### src/rtl/ospfb_sequencer.sv
// ---------------------------------------------------------------------------
// ospfb_sequencer
//
// Frame sequencer for an oversampled polyphase filter bank. Each frame is
// FFT_LEN (M) cycles long: the first DEC_FAC (D) cycles take a fresh ADC
// sample into the PE chain, and the remaining M-D cycles recirculate
// delay-line contents. Branch indices count down M-1..0 within a frame.
// At every frame wrap the phase-compensation rotation advances by D
// (mod M), and the ping-pong compensation buffer flips.
//
// Parameters:
//   FFT_LEN - polyphase branches M, a power of two, >= 4
//   DEC_FAC - decimation factor D, 0 < D < M
//
// Ports:
//   clk       - DSP clock
//   rst_n     - asynchronous active-low reset
//   s_valid   - ADC sample available
//   s_ready   - sample accepted this cycle
//   m_ready   - datapath can advance
//   m_en      - datapath shift enable (advance strobe)
//   m_din_sel - 1: new sample, 0: delay-line feedback
//   m_branch  - current polyphase branch index
//   m_rot     - phase-compensation rotation offset
//   m_phase   - compensation buffer being filled (FILLA/FILLB)
//   m_last    - last branch of the frame
//   err_ovf   - sticky dropped-sample flag
//
// Optional feature: define OSPFB_SEQ_OVF_CHECK_EN to build the sticky
// overflow detector; otherwise err_ovf is a constant 0.
// ---------------------------------------------------------------------------

package ospfb_sequencer_pkg;
  typedef enum logic {FILLA = 1'b0, FILLB = 1'b1} phasecomp_state_t;
endpackage

module ospfb_sequencer
  import ospfb_sequencer_pkg::*;
#(
  parameter int FFT_LEN = 64,
  parameter int DEC_FAC = 48,
  localparam int W = $clog2(FFT_LEN)
) (
  input  logic             clk,
  input  logic             rst_n,
  input  logic             s_valid,
  output logic             s_ready,
  input  logic             m_ready,
  output logic             m_en,
  output logic             m_din_sel,
  output logic [W-1:0]     m_branch,
  output logic [W-1:0]     m_rot,
  output phasecomp_state_t m_phase,
  output logic             m_last,
  output logic             err_ovf
);

  localparam logic [W-1:0] DEC_W  = W'(DEC_FAC);
  localparam logic [W-1:0] LAST_W = W'(FFT_LEN - 1);
  localparam logic [W:0]   LEN_W1 = (W+1)'(FFT_LEN);

  logic [W-1:0]     cyc_q, cyc_d;
  logic [W-1:0]     rot_q, rot_d;
  phasecomp_state_t phase_q, phase_d;
  logic [W:0]       rot_sum;
  logic [W:0]       rot_red;
  logic             advance;

  // Frame decode from the cycle counter. Everything that leaves the block
  // is gated by rst_n so the datapath sees no strobes while held in reset.
  always_comb begin
    m_din_sel = (cyc_q < DEC_W);
    m_last    = (cyc_q == LAST_W);
    m_branch  = LAST_W - cyc_q;
    s_ready   = rst_n & m_ready & m_din_sel;
    advance   = rst_n & m_ready & (~m_din_sel | s_valid);
    m_en      = advance;
    m_rot     = rot_q;
    m_phase   = phase_q;
  end

  // Rotation update uses one extra bit so rot + D never wraps before the
  // single conditional subtract of M brings it back into range.
  always_comb begin
    rot_sum = {1'b0, rot_q} + {1'b0, DEC_W};
    rot_red = (rot_sum >= LEN_W1) ? (rot_sum - LEN_W1) : rot_sum;
  end

  // Next-state logic: nothing moves unless the datapath actually advances,
  // so an input stall or a back-pressured datapath freezes the frame.
  always_comb begin
    cyc_d   = cyc_q;
    rot_d   = rot_q;
    phase_d = phase_q;
    if (advance) begin
      if (m_last) begin
        cyc_d   = '0;
        rot_d   = rot_red[W-1:0];
        phase_d = (phase_q == FILLA) ? FILLB : FILLA;
      end else begin
        cyc_d = cyc_q + 1'b1;
      end
    end
  end

  // Sequencer state register; reset abandons any partial frame.
  always_ff @(posedge clk or negedge rst_n) begin
    if (!rst_n) begin
      cyc_q   <= '0;
      rot_q   <= '0;
      phase_q <= FILLA;
    end else begin
      cyc_q   <= cyc_d;
      rot_q   <= rot_d;
      phase_q <= phase_d;
    end
  end

`ifdef OSPFB_SEQ_OVF_CHECK_EN
  logic err_ovf_q, err_ovf_d;

  // Sticky OR: a sample offered while not accepted is a lost sample, and
  // once seen the flag holds until reset.
  always_comb begin
    err_ovf_d = err_ovf_q | (s_valid & ~s_ready);
  end

  always_ff @(posedge clk or negedge rst_n) begin
    if (!rst_n) begin
      err_ovf_q <= 1'b0;
    end else begin
      err_ovf_q <= err_ovf_d;
    end
  end

  assign err_ovf = err_ovf_q;
`else
  assign err_ovf = 1'b0;
`endif

endmodule

### config.mk
export PLATFORM = asap7
export DESIGN_NAME = ospfb_sequencer
export DESIGN_NICKNAME = d
export VERILOG_FILES = /design/src/rtl/ospfb_sequencer.sv
export SDC_FILE = /design/constraint.sdc
export NUM_CORES = 1
export LEC_CHECK = 0
export BUFFER_PORTS_ARGS = -buffer_cell BUFx2_ASAP7_75t_R
export CORE_AREA = 1.5 1.5 5.6 5.8
export CORNER = WC
export DETAILED_ROUTE_END_ITERATION = 16
export DIE_AREA = 0 0 7.1 7.3
export PLACE_DENSITY = 0.75
export REMOVE_ABC_BUFFERS = 1
export SLEW_MARGIN = 20
export SYNTH_ARGS = -nofsm -noshare
export SYNTH_HDL_FRONTEND = slang
export SYNTH_SLANG_ARGS = --single-unit
export TNS_END_PERCENT = 30
### constraint.sdc
# times in ps, capacitances in fF
create_clock -name clk -period 550 [get_ports clk]
set_clock_uncertainty 5 [all_clocks]
set_input_delay 27.5 -clock clk [delete_from_list [all_inputs] [get_ports clk]]
set_output_delay 27.5 -clock clk [all_outputs]
set_load 2 [all_outputs]
Yosys cells after proc, flatten, opt, wreduce, memory -nomap -nowiden
Cells that the tools add are included.
{"block": "word_totals", "regBits": 13, "out_inout_bits": 18, "word_cells": 19}
{"block": "classes", "n_addsub": 4, "n_lt_le_gt_ge": 2, "n_eq_ne": 1, "mux": 3, "bitwise_logic": 5, "reduce_logical": 1}
{"cell": "$mux 6", "n": 2}
{"cell": "$add 6x6->7 const B", "n": 1}
{"cell": "$ge 7x7->1 const B", "n": 1}
{"cell": "$add 6x1->6 const B", "n": 1}
{"cell": "$eq 6x6->1 const B", "n": 1}
{"cell": "$lt 6x6->1 const B", "n": 1}
{"cell": "$sub 6x1->6 const B", "n": 1}
{"cell": "$sub 6x6->6 const A", "n": 1}
{"cell": "$and 1x1->1", "n": 3}
{"cell": "$reduce_and 2->1", "n": 1}
{"cell": "$mux 1", "n": 1}
{"cell": "$not 1->1", "n": 1}
{"cell": "$or 1x1->1", "n": 1}

Logic depth before layout (Yosys ltp)
Gate-level depths: netlist (run 1).
{"block": "logic_depth", "ltp_word": 5, "ltp_mapped": 4}

Worst setup path after synthesis (run 1)
OpenSTA, ideal clock, no wires.
{"block": "synth_timing", "path_type": "register -> register", "start": "register cyc_q[0]", "end": "register cyc_q[5]", "setup_time_ps": 40.1, "t_arrival_ps": 313.3, "required_time_ps": 504.9, "slack_ps": 191.5, "stages_incl_launch_ff": 4, "synth_period_minus_slack_ps": 358.5, "cell_sequence": "DFFASRHQNx1 > OR4x2 > OR4x2 > AOI22x1"}
{"block": "synth_between", "elab_chain_cells": 4, "word_cells_on_any_way": 7, "cone_classes": "1 x add/sub; 1 x order compare; 1 x eq/ne; 1 x mux; 3 x bitwise"}
{"item": "start, declared", "line_no": "62", "rtl": "logic [W-1:0] cyc_q, cyc_d;"}
{"item": "start signal, assigned", "line_no": "113", "rtl": "cyc_q <= cyc_d;"}
{"item": "$lt 6x6->1", "line_no": "72", "rtl": "m_din_sel = (cyc_q < DEC_W);"}
{"item": "$not 1->1", "line_no": "76", "rtl": "advance = rst_n & m_ready & (~m_din_sel | s_valid);"}
{"item": "$or 1x1->1", "line_no": "76"}
{"item": "$and 1x1->1", "line_no": "76"}
Several ways; a longest one is shown, not always the timed one.
A chain may end at the register's enable or synchronous reset.

Worst setup path in the final report (run 1)
{"block": "layout_timing", "start": "register cyc_q[4]", "end": "output port s_ready"}
{"block": "layout_between", "elab_chain_cells": 2}
{"item": "$lt 6x6->1", "line_no": "72"}
{"item": "$and 1x1->1", "line_no": "75", "rtl": "s_ready = rst_n & m_ready & m_din_sel;"}
{"item": "end, declared", "line_no": "47", "rtl": "output logic s_ready,"}
Every way passes these cells.

==> results of run 1 <==
## layout make-up
| type | count | share of cell area, % |
|---|---|---|
| Clock buffer | 4 | 2.89 |
| Multi-Input combinational cell | 26 | 32.6 |
| Inverter | 6 | 2.89 |
| Tap cell | 30 | 8.68 |
| Sequential cell | 9 | 33.9 |
| Timing Repair Buffer | 18 | 13.0 |
| Tie cell | 14 | 6.08 |
## routing by layer
layer | global-route usage, % | wire (um)
M7 | 0 | 0
M6 | 0 | 0
M5 | 2.29 | 11
M4 | 2.03 | 10
M3 | 5.55 | 58
M2 | 6.96 | 54
## critical path: cells and delay by family (launching register included)
kind / cells / cell delay, ps
flip-flops: 1 / 114
AND/OR/NAND/NOR: 2 / 92
buffers and inverters: 2 / 72
## power by group through the flow
| stage | logic [uW] | clock network (uW) | registers, uW |
|---|---|---|---|
| after global routing | 43.8 | 11.6 | 35.7 |
| after detailed placement | 42.4 | 0 | 35.4 |
| after CTS | 42.7 | 10.9 | 35.2 |
| after floorplan | 26.2 | 0 | 37.6 |
| final | 41.9 | 10.8 | 35.0 |
| after global placement | 42.2 | 0 | 35.3 |
## repair_timing
action,CTS,global route
gates resized for setup,0,0
endpoints found under the setup margin,0,0
hold buffers,2,0
hold endpoints to repair,9,0
## through the flow
step / utilization (%) / hold slack (ps) / area, um2
global route: 61.4 / 17.5 / 10.1
detailed placement: 58.8 / 32.6 / 9.64
finish: 61.4 / 18.9 / 10.1
global placement: 58.8 / 31.6 / 9.64
floorplan: - / -5.75 / 7.60
CTS: 61.4 / 18.3 / 10.1
## cells in the final DEF (no fill, tap or decap)
cell and instances:
BUFx2 22, DFFASRHQNx1 9, TIEHIx1 9, XNOR2x2 5
TIELOx1 5, INVx1 4, NOR2x1 4, XNOR2x1 3
INVx2 2, AND2x2 2, OR4x2 2, OA211x2 2
OR3x1 2, AOI211x1 2, OA21x2 1, NAND2x1 1
AOI22x1 1, OR4x1 1
## cell families after synthesis
| kind of cell | Yosys count | share of synthesized area [%] |
|---|---|---|
| XOR/XNOR | 8 | 17.8 |
| AO/OA/AOI/OAI | 6 | 11.2 |
| other | 2 | 1.18 |
| AND/OR/NAND/NOR | 12 | 15.1 |
| flip-flops | 9 | 45.9 |
| buffers and inverters | 11 | 8.82 |
## flip-flops by register name (all words and copies together) (netlist names)
signal	cells
m_phase	1
m_rot	2
cyc_q	6
## cells in the mapped netlist
cell and count:
NOR2x1 4, INVx1 4, TIELOx1 1, OA21x2 1, NAND2x1 1, OR4x1 1
DFFASRHQNx1 9, XNOR2x2 5, OR4x2 2, INVx2 2, OA211x2 2, OR3x1 2
AOI211x1 2, XNOR2x1 3, BUFx2 5, AND2x2 2, TIEHIx1 1, AOI22x1 1
## how the worst max path moves through the flow
stage / slack, ps / cells after the start / start / end
after floorplan: 192 / 3 / cyc_q[0]$_DFFE_PN0P_ / cyc_q[5]$_DFFE_PN0P_
after global placement: 200 / 3 / cyc_q[0]$_DFFE_PN0P_ / cyc_q[5]$_DFFE_PN0P_
after detailed placement: 193 / 3 / cyc_q[0]$_DFFE_PN0P_ / cyc_q[5]$_DFFE_PN0P_
after CTS: 181 / 4 / cyc_q[4]$_DFFE_PN0P_ / s_ready
after global routing: 168 / 4 / cyc_q[4]$_DFFE_PN0P_ / s_ready
final: 183 / 4 / cyc_q[4]$_DFFE_PN0P_ / s_ready
==> flow_summary.json, run 1 <==
{
  "io_pins": 22,
  "portBuffers": 16,
  "finalHoldViolations": 0,
  "cts-root-buf": "BUFx2",
  "leakagePower_uw": 0.0843,
  "grt_pass1_vias": 450,
  "place_congestion": 0.503,
  "rsz0062_at_grt": "no",
  "wl_per_cell_um": 1.26,
  "max_stage_delay_ps": 114,
  "numCtsBuffers": 3,
  "synthTopCellsByArea": "DFFASRHQNx1 (46%), XNOR2x2 (11%), XNOR2x1 (7.1%)",
  "vias_per_cell": 4.47,
  "dp.cells": 101,
  "crit_required_ps": 518,
  "cp_slowest_cell": "DFFASRHQNx1",
  "cp.arrival_ps": 335,
  "reg2regPathDepth": 3,
  "synth_top_area_share_pct": 45.9,
  "worst-setup-path-type": "reg2out",
  "drive_gt1_share_pct": 46.8,
  "synthesis.area_um2": 7.44,
  "initial_core_util_pct": 45.3,
  "grt_pass1_wl_um": 209,
  "grt_max_degree": 10,
  "yosysWarnings": 1,
  "track_usage_pct": 3.38,
  "power.density_mw_per_mm2": 8700,
  "grt_overflow": 0,
  "fillerInstances": 103,
  "crit_fanout": 7,
  "clk_pin_slew_worst_paths_ps": 27,
  "dp_worst_setup_slack_ps": 193,
  "ys_ff_latch": 9,
  "cp-end-kind": "output pin",
  "seq_area_frac_synth_pct": 45.9,
  "fin_nets": 82,
  "fin_crit_ps": 367,
  "chipHeight_um": 7.30,
  "power_uw": 87.7,
  "slew_viol_final": 0,
  "synth_top_cell_by_area": "DFFASRHQNx1",
  "postCtsSetupRepairBufs": 0,
  "synthCells": 48,
  "totalNegativeSetupSlack_ps": 0,
  "die_area_um2": 51.8,
  "core-area_um2": 16.4,
  "r2r_end": "cyc_q[5]$_DFFE_PN0P_",
  "min_path_type": "in2async",
  "setup_violations": 0,
  "switching_share_pct": 38.8,
  "drtIter0Drc": 9,
  "rows": 15,
  "drc_errors": 0,
  "clk_latency_ps": 56,
  "drtPass1Iterations": 2,
  "ys_types": 18,
  "power.switching_uw": 34.1,
  "pwr-share-comb_pct": 47.8,
  "synth_area_per_cell_um2": 0.155,
  "antennaDiodeCount": 0,
  "p_int_uw": 53.5,
  "cts_sinks": 9,
  "stdcell_count": 107,
  "cts_tree": "built",
  "status": "finished clean",
  "regArea_um2": 3.41,
  "hpwl_um": 114,
  "startpoint_type": "flop",
  "htree_levels": 1,
  "multi_input_area_um2": 3.28,
  "dr_total_vias": 478,
  "drt-total-wl_um": 135,
  "die_w_um": 7.10,
  "seqPwrFrac_pct": 40.0,
  "drtAntennaViolNets": 0,
  "timing.fmax_ghz": 2.72,
  "irDropWorstVdd_mv": 2.37,
  "tightest_slew_ps": 86.5,
  "cts_buffer_depth": 2,
  "clockPowerShare_pct": 12.3,
  "r2r_slack_ps": 192,
  "post-route-period-util_pct": 66.7,
  "setup_ws_ps": 183,
  "maxCapViolations": 0,
  "areaGrowthSynthToFinish_pct": 35.5,
  "r2r_start": "cyc_q[0]$_DFFE_PN0P_",
  "timing.slew.headroom_pct": 73.0,
  "cp_cell_sequence": "NOR2x1 -> INVx2 -> AND2x2 -> BUFx2"
}
No activity file was read; power rests on OpenSTA's default activity.
==> run 2: changes to the inputs <==
--- a/config.mk
+++ b/config.mk
@@ -6,11 +6,11 @@
 export NUM_CORES = 1
 export LEC_CHECK = 0
 export BUFFER_PORTS_ARGS = -buffer_cell BUFx2_ASAP7_75t_R
-export CORE_AREA = 1.5 1.5 5.6 5.8
+export CORE_AREA = 1.5 1.5 5.8 6
 export CORNER = WC
 export DETAILED_ROUTE_END_ITERATION = 16
-export DIE_AREA = 0 0 7.1 7.3
-export PLACE_DENSITY = 0.75
+export DIE_AREA = 0 0 7.3 7.5
+export PLACE_DENSITY = 0.72
 export REMOVE_ABC_BUFFERS = 1
 export SLEW_MARGIN = 20
 export SYNTH_ARGS = -nofsm -noshare
==> constraint.sdc (replaced) <==
# times in ps, capacitances in fF
create_clock -name clk -period 320 [get_ports clk]
set_clock_uncertainty 5 [all_clocks]
set_input_delay 16 -clock clk [delete_from_list [all_inputs] [get_ports clk]]
set_output_delay 16 -clock clk [all_outputs]
set_load 2 [all_outputs]
==> flow_summary.json, run 2 (synthesis gave the netlist of run 1 again) <==
{
  "numCtsBuffers": 3,
  "core-area_um2": 18.4,
  "wl_per_cell_um": 1.29,
  "clk_pin_slew_worst_paths_ps": 28,
  "htree_levels": 1,
  "crit_fanout": 5,
  "cts_buffer_depth": 2,
  "chipHeight_um": 7.50,
  "drtIter0Drc": 21,
  "timing.slew.headroom_pct": 73.8,
  "die_area_um2": 54.8,
  "setup_ws_ps": 2.48,
  "vias_per_cell": 4.72,
  "irDropWorstVdd_mv": 4.19,
  "rows": 16,
  "fillerInstances": 112,
  "largest-register": "cyc_q",
  "die_w_um": 7.30,
  "dp_worst_setup_slack_ps": 1.13,
  "place_congestion": 0.489,
  "cts_sinks": 9,
  "rsz0062_at_grt": "yes",
  "power.density_mw_per_mm2": 15600,
  "drt-total-wl_um": 156,
  "min_path_type": "in2async",
  "drc_errors": 0,
  "stdcell_count": 121,
  "largest_reg_flops": 6,
  "cp.arrival_ps": 341,
  "tightest_slew_ps": 83.9,
  "drtPass1Iterations": 2,
  "track_usage_pct": 3.84,
  "leakagePower_uw": 0.104,
  "grt_max_degree": 10,
  "cts-root-buf": "BUFx2",
  "antennaDiodeCount": 0,
  "hpwl_um": 127,
  "clk_latency_ps": 57,
  "crit_required_ps": 344,
  "fin_crit_ps": 318,
  "status": "finished clean",
  "startpoint_type": "flop",
  "mostFrequentLayoutCells": "BUFx2 (29), DFFASRHQNx1 (9), TIEHIx1 (9)",
  "areaGrowthSynthToFinish_pct": 50.6,
  "maxCapViolations": 0,
  "finalHoldViolations": 0,
  "drive_gt1_share_pct": 53.9,
  "grt_overflow": 0,
  "post-route-period-util_pct": 99.2,
  "grt_pass1_vias": 541,
  "drtAntennaViolNets": 0,
  "holdWs_ps": 6.07,
  "cp-end-kind": "flop",
  "io_pins": 22,
  "worst-setup-path-type": "reg2reg",
  "grt_pass1_wl_um": 258,
  "fin_nets": 94,
  "portBuffers": 16,
  "timing.fmax_ghz": 3.15,
  "mostFrequentLayoutCell": "BUFx2",
  "dp.cells": 112,
  "initial_core_util_pct": 40.3,
  "cts_tree": "built",
  "setup_violations": 0,
  "dr_total_vias": 571,
  "slew_viol_final": 0
}
## run 2: cell types whose count changed in the layout (fill, tap and decap cells not counted)
cell and change:
BUFx2 +7, BUFx3 +3, BUFx6f +2
## run 2: path summary, 6_finish.rpt
path                                       from              endpoint  slack, ps  cells past startpoint
min                                       rst_n   m_phase$_DFFE_PN0P_          6                      3
min in group clk                        m_ready  cyc_q[5]$_DFFE_PN0P_         17                      4
min reg2reg                m_rot[4]$_DFFE_PN0P_  m_rot[4]$_DFFE_PN0P_         94                      2
max in group asynchronous                 rst_n  cyc_q[0]$_DFFE_PN0P_        279                      3
max                        cyc_q[2]$_DFFE_PN0P_  cyc_q[4]$_DFFE_PN0P_          2                      4
max reg2reg                cyc_q[2]$_DFFE_PN0P_  cyc_q[4]$_DFFE_PN0P_          2                      4
## run 2: report_power, final
group          total [uW]  leakage (uW)  internal (uW)  switching [uW]
combinational         103        0.0782           53.1            49.4
sequential           53.3        0.0225           46.7            6.63
clock                18.8       0.00377           9.82            8.97
## run 2: cell type report
cell class	instances	area, um2	area share (%)
sequential	9	3.41	30.5
timing repair buffer	30	2.38	21.2
clock buffer	4	0.292	2.60
tie	14	0.612	5.47
inverter	6	0.292	2.60
multi-input combinational	26	3.28	29.3
tap	32	0.933	8.33
## run 2: metrics by stage
stage	total power [uW]	instance area, um2	setup TNS [ps]	utilization, %
detailed placement	147	10.4	0	56.3
finish	175	11.2	0	60.8
global route	183	11.2	-10.8	60.8
global placement	146	10.4	0	56.3
floorplan	110	7.60	-135	-
CTS	167	10.8	0	58.4
## run 2: worst max-delay path: stages, from the launching register on
cell and delay, ps:
DFFASRHQNx1 94, OR4x2 87, BUFx3 38, AOI211x1 23, XNOR2x2 41
## run 2: repair_timing
item | in CTS | in global routing
setup buffers | 0 | 4
endpoints found under the setup margin | 3 | 5
endpoints found under the hold margin | 9 | 0
pin swaps | 2 | 4
hold buffers | 1 | 0
resized for setup | 2 | 2
## run 2: per-layer routing
metal	GRT usage [%]	wire, um	vias to the layer above
M1	-	-	211
M2	7.64	56	302
M3	6.86	74	41
M4	2.37	15	17
M5	2.19	10	0
M6	0	0	0
M7	0	0	-
==> run 3: changes to the inputs <==
--- a/config.mk
+++ b/config.mk
@@ -11,6 +11,7 @@
 export DETAILED_ROUTE_END_ITERATION = 16
 export DIE_AREA = 0 0 7.3 7.5
 export PLACE_DENSITY = 0.72
+export RECOVER_POWER = 50
 export REMOVE_ABC_BUFFERS = 1
 export SLEW_MARGIN = 20
 export SYNTH_ARGS = -nofsm -noshare
==> flow_summary.json, run 3 (synthesis gave the netlist of run 1 again) <==
{
  "status": "finished clean",
  "drt-total-wl_um": 156,
  "rsz0062_at_grt": "yes",
  "track_usage_pct": 3.84,
  "wl_m4_um": 15,
  "place_congestion": 0.489,
  "mostFrequentLayoutCell": "BUFx2",
  "cp-end-kind": "flop",
  "drt-m2-wl_um": 56,
  "grt_overflow": 0,
  "switching_share_pct": 37.1,
  "chipHeight_um": 7.50,
  "m3_usage_pct": 6.86,
  "maxCapViolations": 0,
  "cpLargestDelayFamily": "flip-flops",
  "portBuffers": 16,
  "seqPwrFrac_pct": 30.4,
  "clk_pin_slew_worst_paths_ps": 28,
  "fin_nets": 94,
  "largest-register": "cyc_q",
  "grt_max_degree": 10,
  "irDropWorstVdd_mv": 4.18,
  "wl_per_cell_um": 1.29,
  "numCtsBuffers": 3,
  "p_int_uw": 109,
  "drc_errors": 0,
  "core-area_um2": 18.4,
  "initial_core_util_pct": 40.3,
  "m2_usage_pct": 7.64,
  "areaGrowthSynthToFinish_pct": 50.4,
  "power.density_mw_per_mm2": 15600,
  "dr_total_vias": 571,
  "crit_fanout": 5,
  "leakagePower_uw": 0.104,
  "htree_levels": 1,
  "dp_worst_setup_slack_ps": 1.13,
  "crit_required_ps": 344,
  "cts_tree": "built",
  "die_area_um2": 54.8,
  "cp_num_buf_inv": 1,
  "vias_per_cell": 4.72,
  "antennaDiodeCount": 0,
  "max_stage_delay_ps": 94,
  "rows": 16,
  "top_usage_layer": "M2",
  "clockPowerShare_pct": 10.8,
  "tightest_slew_ps": 83.9,
  "setup_ws_ps": 2.48,
  "timing.fmax_ghz": 3.15,
  "drtIter0Drc": 21,
  "finalHoldViolations": 0,
  "cp_slowest_cell": "DFFASRHQNx1",
  "power.switching_uw": 64.7,
  "post-route-period-util_pct": 99.2,
  "route.m3.wl_um": 74,
  "timing.slew.headroom_pct": 73.8,
  "slew_viol_final": 0,
  "io_pins": 22,
  "drtAntennaViolNets": 0,
  "die_w_um": 7.30,
  "cts-root-buf": "BUFx2",
  "power_uw": 174,
  "hpwl_um": 127,
  "min_path_type": "in2async",
  "cp.arrival_ps": 341,
  "setup_violations": 0,
  "largest_reg_flops": 6,
  "cp_cell_sequence": "OR4x2 -> BUFx3 -> AOI211x1 -> XNOR2x2",
  "gr-usage-m4_pct": 2.37,
  "drive_gt1_share_pct": 52.8,
  "grt_pass1_vias": 541,
  "fin_crit_ps": 318,
  "startpoint_type": "flop",
  "pwr-share-comb_pct": 58.8,
  "clk_latency_ps": 57,
  "drtPass1Iterations": 2,
  "grt_pass1_wl_um": 258,
  "worst-setup-path-type": "reg2reg",
  "mostFrequentLayoutCells": "BUFx2 (29), DFFASRHQNx1 (9), TIEHIx1 (9)",
  "cts_sinks": 9,
  "cts_buffer_depth": 2
}
[run 3: cell count changes in the layout (fill, tap and decap cells not counted)]
cell and change:
INVx1 +1, INVx2 -1
[run 3: area by class of cell]
class                   count  area [um2]
inverters                   6       0.277
clock buffers               4       0.292
flip-flops and latches      9        3.41
multi-input cells          26        3.28
repair buffers             30        2.38
well taps                  32       0.933
fillers                   111        7.25
tie cells                  14       0.612
[run 3: metal layers]
metal	vias to the layer above	share of wire (%)
M7	-	0
M1	211	-
M3	41	47
M5	0	6.4
M6	0	0
M4	17	9.6
M2	302	36
[run 3: power by group through the flow]
stage               Sequential, uW  Clock (uW)  Combinational (uW)
CTS                           53.4        19.3                94.4
floorplan                     64.6           0                45.0
global placement              54.0           0                92.2
global route                  53.9        20.6                 108
finish                        53.0        18.8                 102
detailed placement            54.0           0                93.1
[run 3: worst min-delay path: stages]
cell and delay, ps:
BUFx2 19, BUFx2 28, BUFx2 48
[run 3: worst paths after layout]
check                                     startpoint                   end  slack (ps)  cells past startpoint
worst min-delay path                           rst_n   m_phase$_DFFE_PN0P_           6                      3
min in group clk                             m_ready  cyc_q[5]$_DFFE_PN0P_          17                      4
worst max-delay path            cyc_q[2]$_DFFE_PN0P_  cyc_q[4]$_DFFE_PN0P_           2                      4
max in group asynchronous                      rst_n  cyc_q[0]$_DFFE_PN0P_         279                      3
worst max register to register  cyc_q[2]$_DFFE_PN0P_  cyc_q[4]$_DFFE_PN0P_           2                      4
worst min register to register   m_phase$_DFFE_PN0P_   m_phase$_DFFE_PN0P_          95                      2
[run 3: through the flow]
step	hold WS (ps)	util, %	area (um2)	TNS (ps)	std cells
2_1_floorplan	-17.2	-	7.60	-135	55
3_3_place_gp	48.9	56.3	10.4	0	112
3_5_place_dp	48.7	56.3	10.4	0	112
4_1_cts	4.41	58.4	10.8	0	117
5_1_grt	2.26	60.7	11.2	-10.8	121
6_report	6.07	60.7	11.2	0	121
[run 3: timing repair]
item,in CTS,in global routing
hold buffers,1,0
gates resized for setup,2,2
endpoints found under the hold margin,9,0
endpoints found under the setup margin,3,5
setup buffers,0,4
pin swaps,2,4
